`config.mk`:
```
export PLATFORM = asap7
export DESIGN_NAME = frame_sequencer
export DESIGN_NICKNAME = d
export VERILOG_FILES = /design/src/rtl/frame_sequencer.sv
export SDC_FILE = /design/constraint.sdc
export NUM_CORES = 1
export LEC_CHECK = 0
export ABC_CLOCK_PERIOD_IN_PS = 703
export BUFFER_PORTS_ARGS = -buffer_cell BUFx2_ASAP7_75t_R
export CAP_MARGIN = 20
export CELL_PAD_IN_SITES_DETAIL_PLACEMENT = 1
export CELL_PAD_IN_SITES_GLOBAL_PLACEMENT = 1
export CORE_MARGIN = 1
export CORE_UTILIZATION = 27
export CORNER = TC
export CTS_CLUSTER_SIZE = 12
export DETAILED_ROUTE_END_ITERATION = 6
export PLACE_DENSITY_LB_ADDON = 0.3
export SLEW_MARGIN = 0
export SYNTH_ARGS = -nofsm -noshare
export SYNTH_HDL_FRONTEND = slang
export SYNTH_SLANG_ARGS = --single-unit
```
`constraint.sdc`:
```
# times in ps, capacitances in fF
create_clock -name clk -period 703 [get_ports clk]
set_clock_uncertainty 10 [all_clocks]
set_input_delay 35.15 -clock clk [delete_from_list [all_inputs] [get_ports clk]]
set_output_delay 35.15 -clock clk [all_outputs]
set_load 5 [all_outputs]
```
`src/rtl/frame_sequencer.sv`:
```
// Trigger-driven sequencer that launches a chain of processing stages, with a per-stage
// watchdog abort, an optional one-deep trigger queue and frame/drop/timeout status.
//   state | meaning
//   IDLE  | waiting for a trigger or a queued trigger
//   DELAY | counting down the start delay before stage 0
//   RUN   | stage k running, watchdog counting
//   DONE  | last stage finished, frameDone pulse out
module frame_sequencer #(
    parameter int STAGES      = 3,
    parameter int START_DELAY = 4,
    parameter int TIMEOUT     = 65535,
    parameter int QUEUE_EN    = 1
) (
    input  logic              clk,
    input  logic              rst,
    input  logic              trigger,
    input  logic [STAGES-1:0] stageDone,
    input  logic              clrStatus,
    output logic [STAGES-1:0] stageStart,
    output logic              frameDone,
    output logic              busy,
    output logic [15:0]       frameCount,
    output logic [15:0]       dropCount,
    output logic              timeoutFlag,
    output logic [2:0]        timeoutStage
);

    typedef enum logic [1:0] {IDLE, DELAY, RUN, DONE} state_t;

    // DELAY covers START_DELAY-1 cycles; the launch edge itself supplies the last one.
    localparam logic [7:0]  DLY_LOAD = 8'((START_DELAY > 1) ? START_DELAY - 2 : 0);
    localparam logic [15:0] WD_LIMIT = 16'(TIMEOUT - 1);
    localparam logic [2:0]  LAST_K   = 3'(STAGES - 1);

    state_t            state_q, state_d;
    logic [2:0]        k_q, k_d;
    logic              pending_q, pending_d;
    logic [7:0]        dly_q, dly_d;
    logic [15:0]       wd_q, wd_d;
    logic [STAGES-1:0] stage_start_q, stage_start_d;
    logic              frame_done_q, frame_done_d;
    logic [15:0]       frame_count_q, frame_count_d;
    logic [15:0]       drop_count_q, drop_count_d;
    logic              timeout_flag_q, timeout_flag_d;
    logic [2:0]        timeout_stage_q, timeout_stage_d;

    logic       start_frame, done_k, drop, abort, launch;
    logic [2:0] launch_k;

    always_comb begin
        state_d         = state_q;
        k_d             = k_q;
        pending_d       = pending_q;
        dly_d           = dly_q;
        wd_d            = wd_q;
        stage_start_d   = '0;
        frame_done_d    = 1'b0;
        frame_count_d   = frame_count_q;
        drop_count_d    = drop_count_q;
        timeout_flag_d  = timeout_flag_q;
        timeout_stage_d = timeout_stage_q;
        drop            = 1'b0;
        abort           = 1'b0;
        launch          = 1'b0;
        launch_k        = '0;

        // stageDone[k] is ignored while stage k's own start pulse is still out.
        done_k = 1'b0;
        for (int i = 0; i < STAGES; i++) begin
            if (k_q == 3'(i)) done_k = stageDone[i] && !stage_start_q[i];
        end

        start_frame = (state_q == IDLE) && (trigger || pending_q);
        if (start_frame) pending_d = 1'b0;
        if (trigger && ((state_q != IDLE) || pending_q)) begin
            if ((QUEUE_EN != 0) && (!pending_q || start_frame)) pending_d = 1'b1;
            else drop = 1'b1;
        end

        case (state_q)
            IDLE: begin
                if (start_frame) begin
                    if (START_DELAY > 1) begin
                        state_d = DELAY;
                        dly_d   = DLY_LOAD;
                    end else begin
                        launch = 1'b1;
                    end
                end
            end
            DELAY: begin
                if (dly_q == 8'd0) launch = 1'b1;
                else dly_d = dly_q - 8'd1;
            end
            RUN: begin
                if (done_k) begin
                    if (k_q == LAST_K) begin
                        state_d       = DONE;
                        frame_done_d  = 1'b1;
                        frame_count_d = frame_count_q + 16'd1;
                    end else begin
                        launch   = 1'b1;
                        launch_k = k_q + 3'd1;
                    end
                end else if (wd_q >= WD_LIMIT) begin
                    abort   = 1'b1;
                    state_d = IDLE;
                end else begin
                    wd_d = wd_q + 16'd1;
                end
            end
            DONE:    state_d = IDLE;
            default: state_d = IDLE;
        endcase

        if (launch) begin
            state_d = RUN;
            k_d     = launch_k;
            wd_d    = '0;
        end
        for (int i = 0; i < STAGES; i++) begin
            stage_start_d[i] = launch && (launch_k == 3'(i));
        end

        // A drop or abort in the same cycle as clrStatus wins over the clear.
        if (clrStatus) begin
            timeout_flag_d = 1'b0;
            drop_count_d   = '0;
        end
        if (abort) begin
            timeout_flag_d  = 1'b1;
            timeout_stage_d = k_q;
        end
        if (drop) begin
            if (clrStatus) drop_count_d = 16'd1;
            else if (drop_count_q != 16'hFFFF) drop_count_d = drop_count_q + 16'd1;
        end
    end

    always_ff @(posedge clk or negedge rst) begin
        if (!rst) begin
            state_q         <= IDLE;
            k_q             <= '0;
            pending_q       <= 1'b0;
            dly_q           <= '0;
            wd_q            <= '0;
            stage_start_q   <= '0;
            frame_done_q    <= 1'b0;
            frame_count_q   <= '0;
            drop_count_q    <= '0;
            timeout_flag_q  <= 1'b0;
            timeout_stage_q <= '0;
        end else begin
            state_q         <= state_d;
            k_q             <= k_d;
            pending_q       <= pending_d;
            dly_q           <= dly_d;
            wd_q            <= wd_d;
            stage_start_q   <= stage_start_d;
            frame_done_q    <= frame_done_d;
            frame_count_q   <= frame_count_d;
            drop_count_q    <= drop_count_d;
            timeout_flag_q  <= timeout_flag_d;
            timeout_stage_q <= timeout_stage_d;
        end
    end

    assign stageStart   = stage_start_q;
    assign frameDone    = frame_done_q;
    assign busy         = (state_q != IDLE);
    assign frameCount   = frame_count_q;
    assign dropCount    = drop_count_q;
    assign timeoutFlag  = timeout_flag_q;
    assign timeoutStage = timeout_stage_q;

endmodule

```
* Word-level counts from Yosys, hierarchy flattened *
Index checks and enable logic that the tools add are counted.

storage, ports and cells
  register bits after elaboration = 70
  input bits = 7
  word-level logic and storage cells = 100

cells by class
  add/sub/neg operators = 5
  $lt $le $gt $ge = 1
  equality and inequality tests = 15
  multiplexer cells = 40
  reductions and logical operators = 28

operators by type and width
  kind                   count
  $mux 16                8
  $add 16x1->16 const B  3
  $mux 1                 19
  $ge 16x16->1 const B   1
  $mux 8                 2
  $ne 16x16->1 const B   1
  $pmux 8 s2             1
  $mux 2                 5
  $mux 3                 3
  $reduce_and 3->1       3
  $logic_and 1x1->1      8
  $logic_not 8->1        1
  $ne 4x4->1 const B     2
  $reduce_bool 2->1      4
  $sub 8x1->8 const B    1
  $eq 3x1->1 const B     2
  $eq 3x2->1 const B     2
  $logic_not 3->1        2
  $ne 2x2->1 const B     3
  $pmux 2 s3             1
  $eq 2x2->1 const B     2
  $logic_not 1->1        4
  $reduce_and 4->1       1
  $reduce_bool 4->1      1
  other kinds (7)        9

* Logic depth before layout (Yosys ltp) *
Gate-level depths: netlist (run 1).

  depth after elaboration = 9
  gate-level depth with buffers = 7

* Least setup slack after synthesis (run 1) *
OpenSTA, ideal clock, no wires.

  kind = register to register
  from = register state_q[0]
  to = register frame_count_q[13], in the netlist frameCount[13]
  library setup time = 28.0 ps
  arrival time = 304.8 ps
  data required time = 665.0 ps
  slack = 360.2 ps
  cell stages (with the launch flop) = 7
  buffers on the path = 1
  period minus slack after synthesis = 342.8 ps
  path through = DFFASRHQNx1 INVx2 OR5x1 OR5x1 BUFx3 OR5x1 XNOR2x1

between the ends
  cells in the longest elaborated chain, start to end = 2

RTL lines
  what                               RTL line  text
  start, declared                    35        state_t state_q, state_d;
  start signal, assigned             154       state_q <= state_d;
  $eq 2x2->1                         80        case (state_q)
  $reduce_and 3->1 (no source line)  -
  end signal, assigned               161       frame_count_q <= frame_count_d;
  end, declared                      42        logic [15:0] frame_count_q, frame_count_d;

Every way passes these cells.
A chain may end at the register's enable or synchronous reset.

* Worst setup path after layout (run 1) *
  from = register state_q[0]
  to = register frame_count_q[9], in the netlist frameCount[9]

The elaborated chain is that of the path after synthesis.

==> out/results.ini, run 1 <==
[run_status]
status=complete, no violations

[hold_path]
hp-start=clrStatus
min_path_type=in2reg
holdPathEnd=dropCount[7]
worstHoldPathCells=3

[sta]
fmax_mhz=2680
timing.final.crit_period_ps=374
max-slew-margin-rel=0.325
rsz0062_at_grt=false
hold_viol=0
period_share=0.532
setup_tns_ps=0
worstMarginPinSlew_ps=216
finalSetupViolations=0
maxSlewViolCount=0

[place]
hpwlAfterDp_um=818
dpl_cell_area_um2=62.1
gp_congestion=0.527
io_buffers=46

[synth]
ys_seq_area_frac=0.481
synth_ff_type=DFFASRHQNx1
yosysWarnings=1
ys_seq_elements=68
avgSynthCellArea_um2=0.148
synth_area_um2=53.6
synth_area_leaders=DFFASRHQNx1 (48%), XNOR2x2 (5.1%), INVx1 (5.1%), OR4x1 (4.4%), OR3x1 (4.2%)
synth_most_common_cell=DFFASRHQNx1
synth_top_area_frac=0.481
ys_top_cells_by_count=DFFASRHQNx1 (68), INVx1 (62), OR3x1 (26)
synthCells=363
synth_largest_area_cell=DFFASRHQNx1
async_reset_ff_frac=1.00
synth.distinct_cells=34

[clocking]
ctsResizeCount=0
cts_setup_buffers=0
cts-root-buf=BUFx4
clk_latency_ps=63
cts_tree=built
cts_buffers=9
clockBufferDepth=2
h-tree-depth=3
clock_sinks=68
hold_buffers=2
clk_pin_slew_ps=23

[final_layout]
areaGrowthSynthToFinish_pct=19.3
nNetsFinal=486
fin_area_um2=64.0
diodes=0
drive_gt1_frac=0.258
nFillCells=1089

[critical_path]
r2r_start=state_q[0]
cp_max_fo=11
crit_path_start_kind=flip-flop
cp.arrival_ps=411
reg2reg_slack_ps=329
r2r-end=frameCount[9]
crit_type=reg2reg
rr_worst_depth=5
cp-end-kind=flip-flop
cp.required_ps=740

[power]
vdd_ir_drop_max_mv=0.817
power.density_cell_area_nw_per_um2=2510
power_leakage_nw=48.1

[routing]
drc=0
dr.pass1.iters=4
initialDrtViolationCount=71
detail-route-antenna-nets=0
wire_per_inst_um=1.94
wl_um=1140
dr_total_vias=3841
viasPerCell=6.55

[die]
rows=51
die_area_um2=259
ios=48
core_um2=193
dieWidth_um=16.1
start_util=0.277
die_height_um=16.1

[global_route]
grt_pass1_wl_um=1850
overflow=0
grt_util_all_layers=0.0553
grt_pass1_vias=3711
grt_max_degree=69

[flow_run]
cap_violations=0

per-stage QoR:
step | hold slack [ps] | utilization | std cells | total power, W | worst slack (ps)
3_5_place_dp | 54.2 | 0.321 | 568 | 0.0000827 | 331
4_1_cts | 5.63 | 0.331 | 586 | 0.000163 | 328
5_1_grt | 4.27 | 0.331 | 586 | 0.000168 | 320
3_3_place_gp | 53.2 | 0.321 | 568 | 0.0000827 | 338
2_1_floorplan | 3.99 | - | 430 | 0.0000787 | 360
6_report | 7.58 | 0.331 | 586 | 0.000161 | 329
critical path, cell delays in order (launching register included):
cell and delay, ps:
DFFASRHQNx1 86, INVx2 23, OR5x1 63, OR5x1 86, OR5x1 57, XNOR2x2 30
placed cells by master, fill, tap and decap left out, types with 4 or more instances in the layout:
cell type and instances:
AND3x1 10, TIEHIx1 68, DFFASRHQNx1 68, OA21x2 12
OR4x1 23, AND4x1 5, OR3x1 26, BUFx4 9
OA211x2 8, AND2x2 10, OR5x1 9, AOI21x1 12
OAI21x1 15, OR2x2 8, XNOR2x2 17, NOR3x1 4
NAND2x1 9, INVx1 62, AO21x1 23, BUFx2 50
NOR2x1 8, AOI221x1 4
metal layers:
| layer | up-vias | GRT usage | wire length, um |
|---|---|---|---|
| M1 | 1420 | - | - |
| M2 | 2232 | 0.119 | 461 |
| M3 | 146 | 0.110 | 563 |
| M4 | 43 | 0.0163 | 62 |
| M5 | 0 | 0.0247 | 50 |
| M6 | 0 | 0 | 0 |
| M7 | - | 0 | 0 |
area by class of cell:
| type | instances | area [um^2] | area share |
|---|---|---|---|
| clock buffers | 13 | 1.44 | 0.0226 |
| tie cells | 69 | 3.02 | 0.0472 |
| repair buffers | 49 | 3.59 | 0.0561 |
| multi-input cells | 219 | 24.2 | 0.378 |
| well taps | 102 | 2.97 | 0.0465 |
| flip-flops and latches | 68 | 25.8 | 0.403 |
| clock inverters | 3 | 0.233 | 0.00365 |
| inverters | 63 | 2.77 | 0.0433 |
where the power goes:
part,switching (W),internal [W]
sequential,0.000000470,0.0000693
combinational,0.00000862,0.00000223
clock,0.0000418,0.0000382
total,0.0000509,0.000110
registers in the layout, summed over array words and instances, names as in the netlist:
signal,cells
frameCount,16
timeoutStage,2
timeoutFlag,1
state_q,2
pending_q,1
stageStart,3
wd_q,16
dropCount,16
k_q,2
frameDone,1
dly_q,8
worst max-delay path by stage:
stage / start / to / depth (start not counted)
after floorplan: state_q[0] / frameCount[13] / 6
after global placement: state_q[0] / frameCount[9] / 5
after detailed placement: state_q[0] / frameCount[9] / 5
after CTS: state_q[0] / frameCount[9] / 5
after global routing: state_q[0] / frameCount[9] / 5
final: state_q[0] / frameCount[9] / 5
logic make-up after synthesis:
family / synth area share
and+or+nand+nor: 0.213
xor gates and xnor gates: 0.0571
buffers and inverters: 0.0672
AOI/OAI and AO/OA: 0.178
adders and majority gates: 0.00245
DFF: 0.481
other: 0.00163
(Power assumes the default switching activity.)
==> run 2, diff against run 1 <==
ABC_CLOCK_PERIOD_IN_PS = 340   (was 703)
clock period = 340 ps   (was 703 ps; I/O delays follow)
==> run 2 against run 1 <==
Combinational power is 130% higher; register-to-register slack worse by 320 ps; critical endpoint unchanged; non-clock buffer count is 28 higher; die area unchanged; critical path depth stayed put; sequential share of layout area is 1.5 points lower; cell count increased by 4.8%; clock power rose by 110%; highest routed layer unchanged; setup slack got worse by 320 ps; sequential power grew 110%; worst hold slack lost 2.9 ps; via count grew 2.4%.
==> out/results.ini, run 2 (same netlist as run 1, synthesis figures left out) <==
[run_status]
status=complete, no violations

[critical_path]
r2r-end=frameCount[9]
cp_max_fo=11  ; unchanged
crit_path_start_kind=flip-flop
cp.required_ps=378  ; -362 ps
reg2reg_slack_ps=10  ; -320 ps
cp.arrival_ps=368  ; -42 ps
rr_worst_depth=5  ; unchanged
crit_type=reg2reg
worstSetupStartpoint=stageStart[2]
r2r_start=stageStart[2]
cp-end-kind=flip-flop

[die]
start_util=0.277  ; unchanged
core_um2=193  ; unchanged
rows=51  ; unchanged
ios=48  ; unchanged
dieWidth_um=16.1  ; unchanged
die_area_um2=259  ; unchanged
die_height_um=16.1  ; unchanged

[routing]
drc=0  ; unchanged
wire_per_inst_um=1.91  ; -1.9%
viasPerCell=6.41  ; -2.2%
initialDrtViolationCount=81  ; +14%
wl_um=1170  ; +2.8%
detail-route-antenna-nets=0  ; unchanged
dr_total_vias=3934  ; +2.4%
dr.pass1.iters=2  ; -2

[place]
hpwlAfterDp_um=863  ; +5.4%
dpl_cell_area_um2=64.0  ; +3.0%
io_buffers=46  ; unchanged
gp_congestion=0.546  ; +3.5%

[sta]
setup_tns_ps=0  ; unchanged
fmax_mhz=3030  ; +13%
period_share=0.972  ; +0.440
worstMarginPinSlew_ps=108  ; -108 ps
maxSlewViolCount=0  ; unchanged
timing.final.crit_period_ps=330  ; -43.2 ps
max-slew-margin-rel=0.662  ; +0.337
rsz0062_at_grt=false
hold_viol=0  ; unchanged
finalSetupViolations=0  ; unchanged

[power]
seqPwrFrac=0.424  ; -0.010
vdd_ir_drop_max_mv=1.38  ; +69%
power.internal_w=0.000226  ; +110%
switching_share=0.334  ; +0.0169
power.density_cell_area_nw_per_um2=5100  ; +100%
share_comb_of_total_power=0.075  ; +0.007
report.power.total_w=0.000339  ; +110%
switching_power_w=0.000113  ; +120%
power_leakage_nw=53.1  ; +10%
pwr-share-clk=0.500  ; +0.002

[clocking]
h-tree-depth=3  ; unchanged
clockBufferDepth=2  ; unchanged
cts-root-buf=BUFx4
clk_pin_slew_ps=24  ; about the same
clock_sinks=68  ; unchanged
cts_buffers=9  ; unchanged
clk_latency_ps=64  ; about the same
cts_tree=built

[final_layout]
nNetsFinal=514  ; +5.8%
drive_gt1_frac=0.301  ; +0.0425
areaGrowthSynthToFinish_pct=23.9
layout_common_cells=DFFASRHQNx1 (68), TIEHIx1 (68), INVx1 (62), BUFx2 (56), OR3x1 (26)
diodes=0  ; unchanged
fin_area_um2=66.5  ; +3.9%
nFillCells=1095  ; +0.55%

[global_route]
grt_pass1_wl_um=1900  ; +2.4%
grt_pass1_vias=3824  ; +3.0%
grt_max_degree=48  ; -30%
grt_util_all_layers=0.0567  ; +0.00143
overflow=0  ; unchanged

[flow_run]
cap_violations=0  ; unchanged

[hold_path]
worstHoldPathCells=5  ; +2
min_path_type=in2reg
hp-start=clrStatus
holdPathEnd=dropCount[1]

[run 2: changes by cell type in the layout (fill, tap and decap cells not counted), sizes merged]
cell	previous run	this run
INV	66	68
BUF	62	88
[run 2: stage by stage]
| step | utilization | hold WS [ps] | setup WS [ps] | std cells |
|---|---|---|---|---|
| after floorplan | - | -14.2 | 0.629 | 430 |
| after global placement | 0.331 | 24.6 | 16.3 | 588 |
| final | 0.344 | 4.73 | 9.50 | 614 |
| after CTS | 0.344 | 1.93 | 8.36 | 614 |
| after detailed placement | 0.331 | 25.0 | 13.4 | 588 |
| after global routing | 0.344 | 1.87 | 4.21 | 614 |
[run 2: power by group through the flow]
stage	clock network, W	registers, W	logic (W)
floorplan	0	0.000149	0.0000140
finish	0.000169	0.000144	0.0000255
global route	0.000182	0.000144	0.0000274
global placement	0	0.000148	0.0000233
detailed placement	0	0.000148	0.0000234
CTS	0.000175	0.000144	0.0000255
[run 2: per-layer routing]
metal	wire, um	up-vias	global-route usage
M4	62	43	0.0163
M3	588	143	0.115
M5	39	0	0.0202
M1	-	1476	-
M2	480	2272	0.125
M7	0	-	0
M6	0	0	0
[run 2: how the worst max path moves through the flow]
stage | endpoint | slack, ps | depth (start not counted)
after detailed placement | wd_q[9] | 13 | 5
after floorplan | frameCount[13] | 0.6 | 6
after global placement | frameCount[9] | 16 | 5
final | frameCount[9] | 10 | 5
after CTS | wd_q[9] | 8 | 5
after global routing | frameCount[9] | 4 | 5
[run 2: area by class of cell]
| class | count | area [um^2] | share of cell area |
|---|---|---|---|
| clock buffers | 11 | 1.30 | 0.0195 |
| clock inverters | 5 | 0.408 | 0.00614 |
| inverters | 63 | 2.77 | 0.0417 |
| multi-input cells | 219 | 24.2 | 0.364 |
| flip-flops and latches | 68 | 25.8 | 0.388 |
| well taps | 102 | 2.97 | 0.0448 |
| tie cells | 69 | 3.02 | 0.0454 |
| repair buffers | 77 | 6.04 | 0.0908 |
[run 2: repair_timing]
item,in CTS,in global routing
endpoints found under the setup margin,0,1
resized for setup,0,1
setup buffers,0,0
hold endpoints to repair,35,0
hold buffers,10,0
[run 2: critical path, stage by stage (launching register included)]
cell and delay (ps):
DFFASRHQNx1 68, NAND2x1 15, OR5x1 52, OR5x1 81, OR5x1 57, XNOR2x2 31
==> run 3, diff against run 2 <==
--- a/config.mk
+++ b/config.mk
@@ -11,7 +11,9 @@
 export CELL_PAD_IN_SITES_DETAIL_PLACEMENT = 1
 export CELL_PAD_IN_SITES_GLOBAL_PLACEMENT = 1
+export CORE_ASPECT_RATIO = 1.4
 export CORE_MARGIN = 1
 export CORE_UTILIZATION = 27
 export CORNER = TC
+export CTS_CLUSTER_DIAMETER = 10
 export CTS_CLUSTER_SIZE = 12
 export DETAILED_ROUTE_END_ITERATION = 6
--- a/constraint.sdc
+++ b/constraint.sdc
@@ -4,3 +4,3 @@
 set_input_delay 17 -clock clk [delete_from_list [all_inputs] [get_ports clk]]
 set_output_delay 17 -clock clk [all_outputs]
-set_load 5 [all_outputs]
+set_load 1 [all_outputs]
==> run 3 against run 2 <==
Core utilization increased by 0.089 points; sequential power about the same; sequential cell count unchanged.
==> out/results.ini, run 3 (same netlist as run 1, synthesis figures left out) <==
[power]
power.density_cell_area_nw_per_um2=5050  ; -0.85%
power_leakage_nw=54.0  ; +1.7%
vdd_ir_drop_max_mv=1.73  ; +25%

[sta]
rsz0062_at_grt=false
period_share=0.963  ; -0.00916
maxSlewViolCount=0  ; unchanged
hold_viol=0  ; unchanged
worstMarginPinSlew_ps=114  ; +5.82 ps
fmax_mhz=3050  ; +0.95%
finalSetupViolations=0  ; unchanged
timing.final.crit_period_ps=327  ; -3.11 ps
setup_tns_ps=0  ; unchanged
max-slew-margin-rel=0.644  ; -0.0182

[die]
die_area_um2=260  ; +0.31%
die_height_um=18.7  ; +16%
dieWidth_um=13.9  ; -14%
core_um2=196  ; +1.2%
start_util=0.274  ; -0.00331
rows=61  ; +20%
ios=48  ; unchanged

[clocking]
cts_tree=built
clk_pin_slew_ps=26  ; +2 ps
cts_setup_buffers=0  ; unchanged
clk_latency_ps=65  ; about the same
h-tree-depth=3  ; unchanged
clock_sinks=68  ; unchanged
cts_buffers=9  ; unchanged
clockBufferDepth=2  ; unchanged
cts-root-buf=BUFx4

[hold_path]
min_path_type=in2async

[critical_path]
r2r_start=stageStart[2]
cp_max_fo=11  ; unchanged
cp.required_ps=378  ; about the same
cp-end-kind=flip-flop
reg2reg_slack_ps=13  ; +3 ps
crit_type=reg2reg
r2r-end=frameCount[9]
rr_worst_depth=5  ; unchanged
cp.arrival_ps=366  ; -3 ps
crit_path_start_kind=flip-flop

[place]
io_buffers=46  ; unchanged
gp_congestion=0.535  ; -2.0%
hpwlAfterDp_um=886  ; +2.7%

[final_layout]
drive_gt1_frac=0.306  ; +0.00542
nNetsFinal=518  ; +0.78%
areaGrowthSynthToFinish_pct=25.7
layout_common_cells=DFFASRHQNx1 (68), TIEHIx1 (68), INVx1 (62), BUFx2 (57), OR3x1 (26)
diodes=0  ; unchanged
final_util=0.345  ; +0.000894

[run_status]
status=complete, no violations

[routing]
drc=0  ; unchanged
wl_um=1190  ; +1.6%
dr_total_vias=3864  ; -1.8%
viasPerCell=6.06  ; -5.5%
dr.pass1.iters=4  ; +2
wire_per_inst_um=1.86  ; -2.2%
detail-route-antenna-nets=0  ; unchanged
initialDrtViolationCount=74  ; -8.6%

[global_route]
grt_util_all_layers=0.0581  ; +0.00137
grt_max_degree=46  ; -4.2%
grt_pass1_wl_um=1930  ; +1.6%
overflow=0  ; unchanged
grt_pass1_vias=4019  ; +5.1%

[flow_run]
cap_violations=0  ; unchanged

[run 3: cell types whose count changed in the layout (fill, tap and decap cells not counted)]
cell,change
INVx3,-1
INVx6,+1
BUFx3,+4
BUFx2,+1
INVx5,+1
INVx4,-2
[run 3: what timing repair did]
item                                    4_1_cts  5_1_grt
hold endpoints to repair                     37        0
hold buffers                                 10        0
resized for setup                             0        1
endpoints found under the setup margin        0        1
[run 3: layer usage]
layer,track usage,vias to the layer above,part of all wire,wire [um]
M4,0.0158,38,0.039,46
M6,0,0,0,0
M1,-,1485,-,-
M2,0.111,2236,0.36,427
M5,0.0178,0,0.027,32
M3,0.136,105,0.57,683
M7,0,-,0,0
[run 3: area by class of cell]
type | count | area [um^2]
Sequential cell | 68 | 25.8
Multi-Input combinational cell | 219 | 24.2
Fill cell | 1158 | 128
Clock inverter | 4 | 0.379
Tie cell | 69 | 3.02
Clock buffer | 12 | 1.37
Timing Repair Buffer | 81 | 6.39
Inverter | 63 | 2.77
Tap cell | 122 | 3.56
[run 3: worst max-delay path by stage]
stage | from | to | slack, ps | cells past startpoint
4_1_cts | wd_q[7] | wd_q[9] | 8 | 5
5_1_grt | stageStart[2] | frameCount[9] | 4 | 5
6_report | stageStart[2] | frameCount[9] | 13 | 5
3_5_place_dp | wd_q[7] | wd_q[9] | 11 | 5
3_3_place_gp | wd_q[7] | wd_q[9] | 17 | 5
2_1_floorplan | state_q[0] | frameCount[13] | 0.3 | 6
[run 3: per-stage QoR]
stage                     instances  setup slack (ps)  hold WS, ps  instance area (um^2)  total power [W]
final                           638              12.6        0.899                  67.4         0.000341
after global routing            638              4.03         1.10                  67.4         0.000353
after CTS                       638              7.73         1.57                  67.4         0.000344
after detailed placement        612              11.3         27.9                  64.9         0.000170
after global placement          612              17.3         26.2                  64.9         0.000170
after floorplan                 430             0.282        -14.2                  56.6         0.000161
[run 3: report_power, final]
part	internal [W]	switching [W]	total (W)
clock network	0.0000789	0.0000944	0.000173
logic	0.00000639	0.0000172	0.0000236
registers	0.000143	0.000000650	0.000144
total	0.000228	0.000112	0.000341
[run 3: worst max-delay path, cell delays in order (launching register included)]
cell         delay [ps]
DFFASRHQNx1          65
NAND2x1              14
OR5x1                54
OR5x1                82
OR5x1                57
XNOR2x2              30
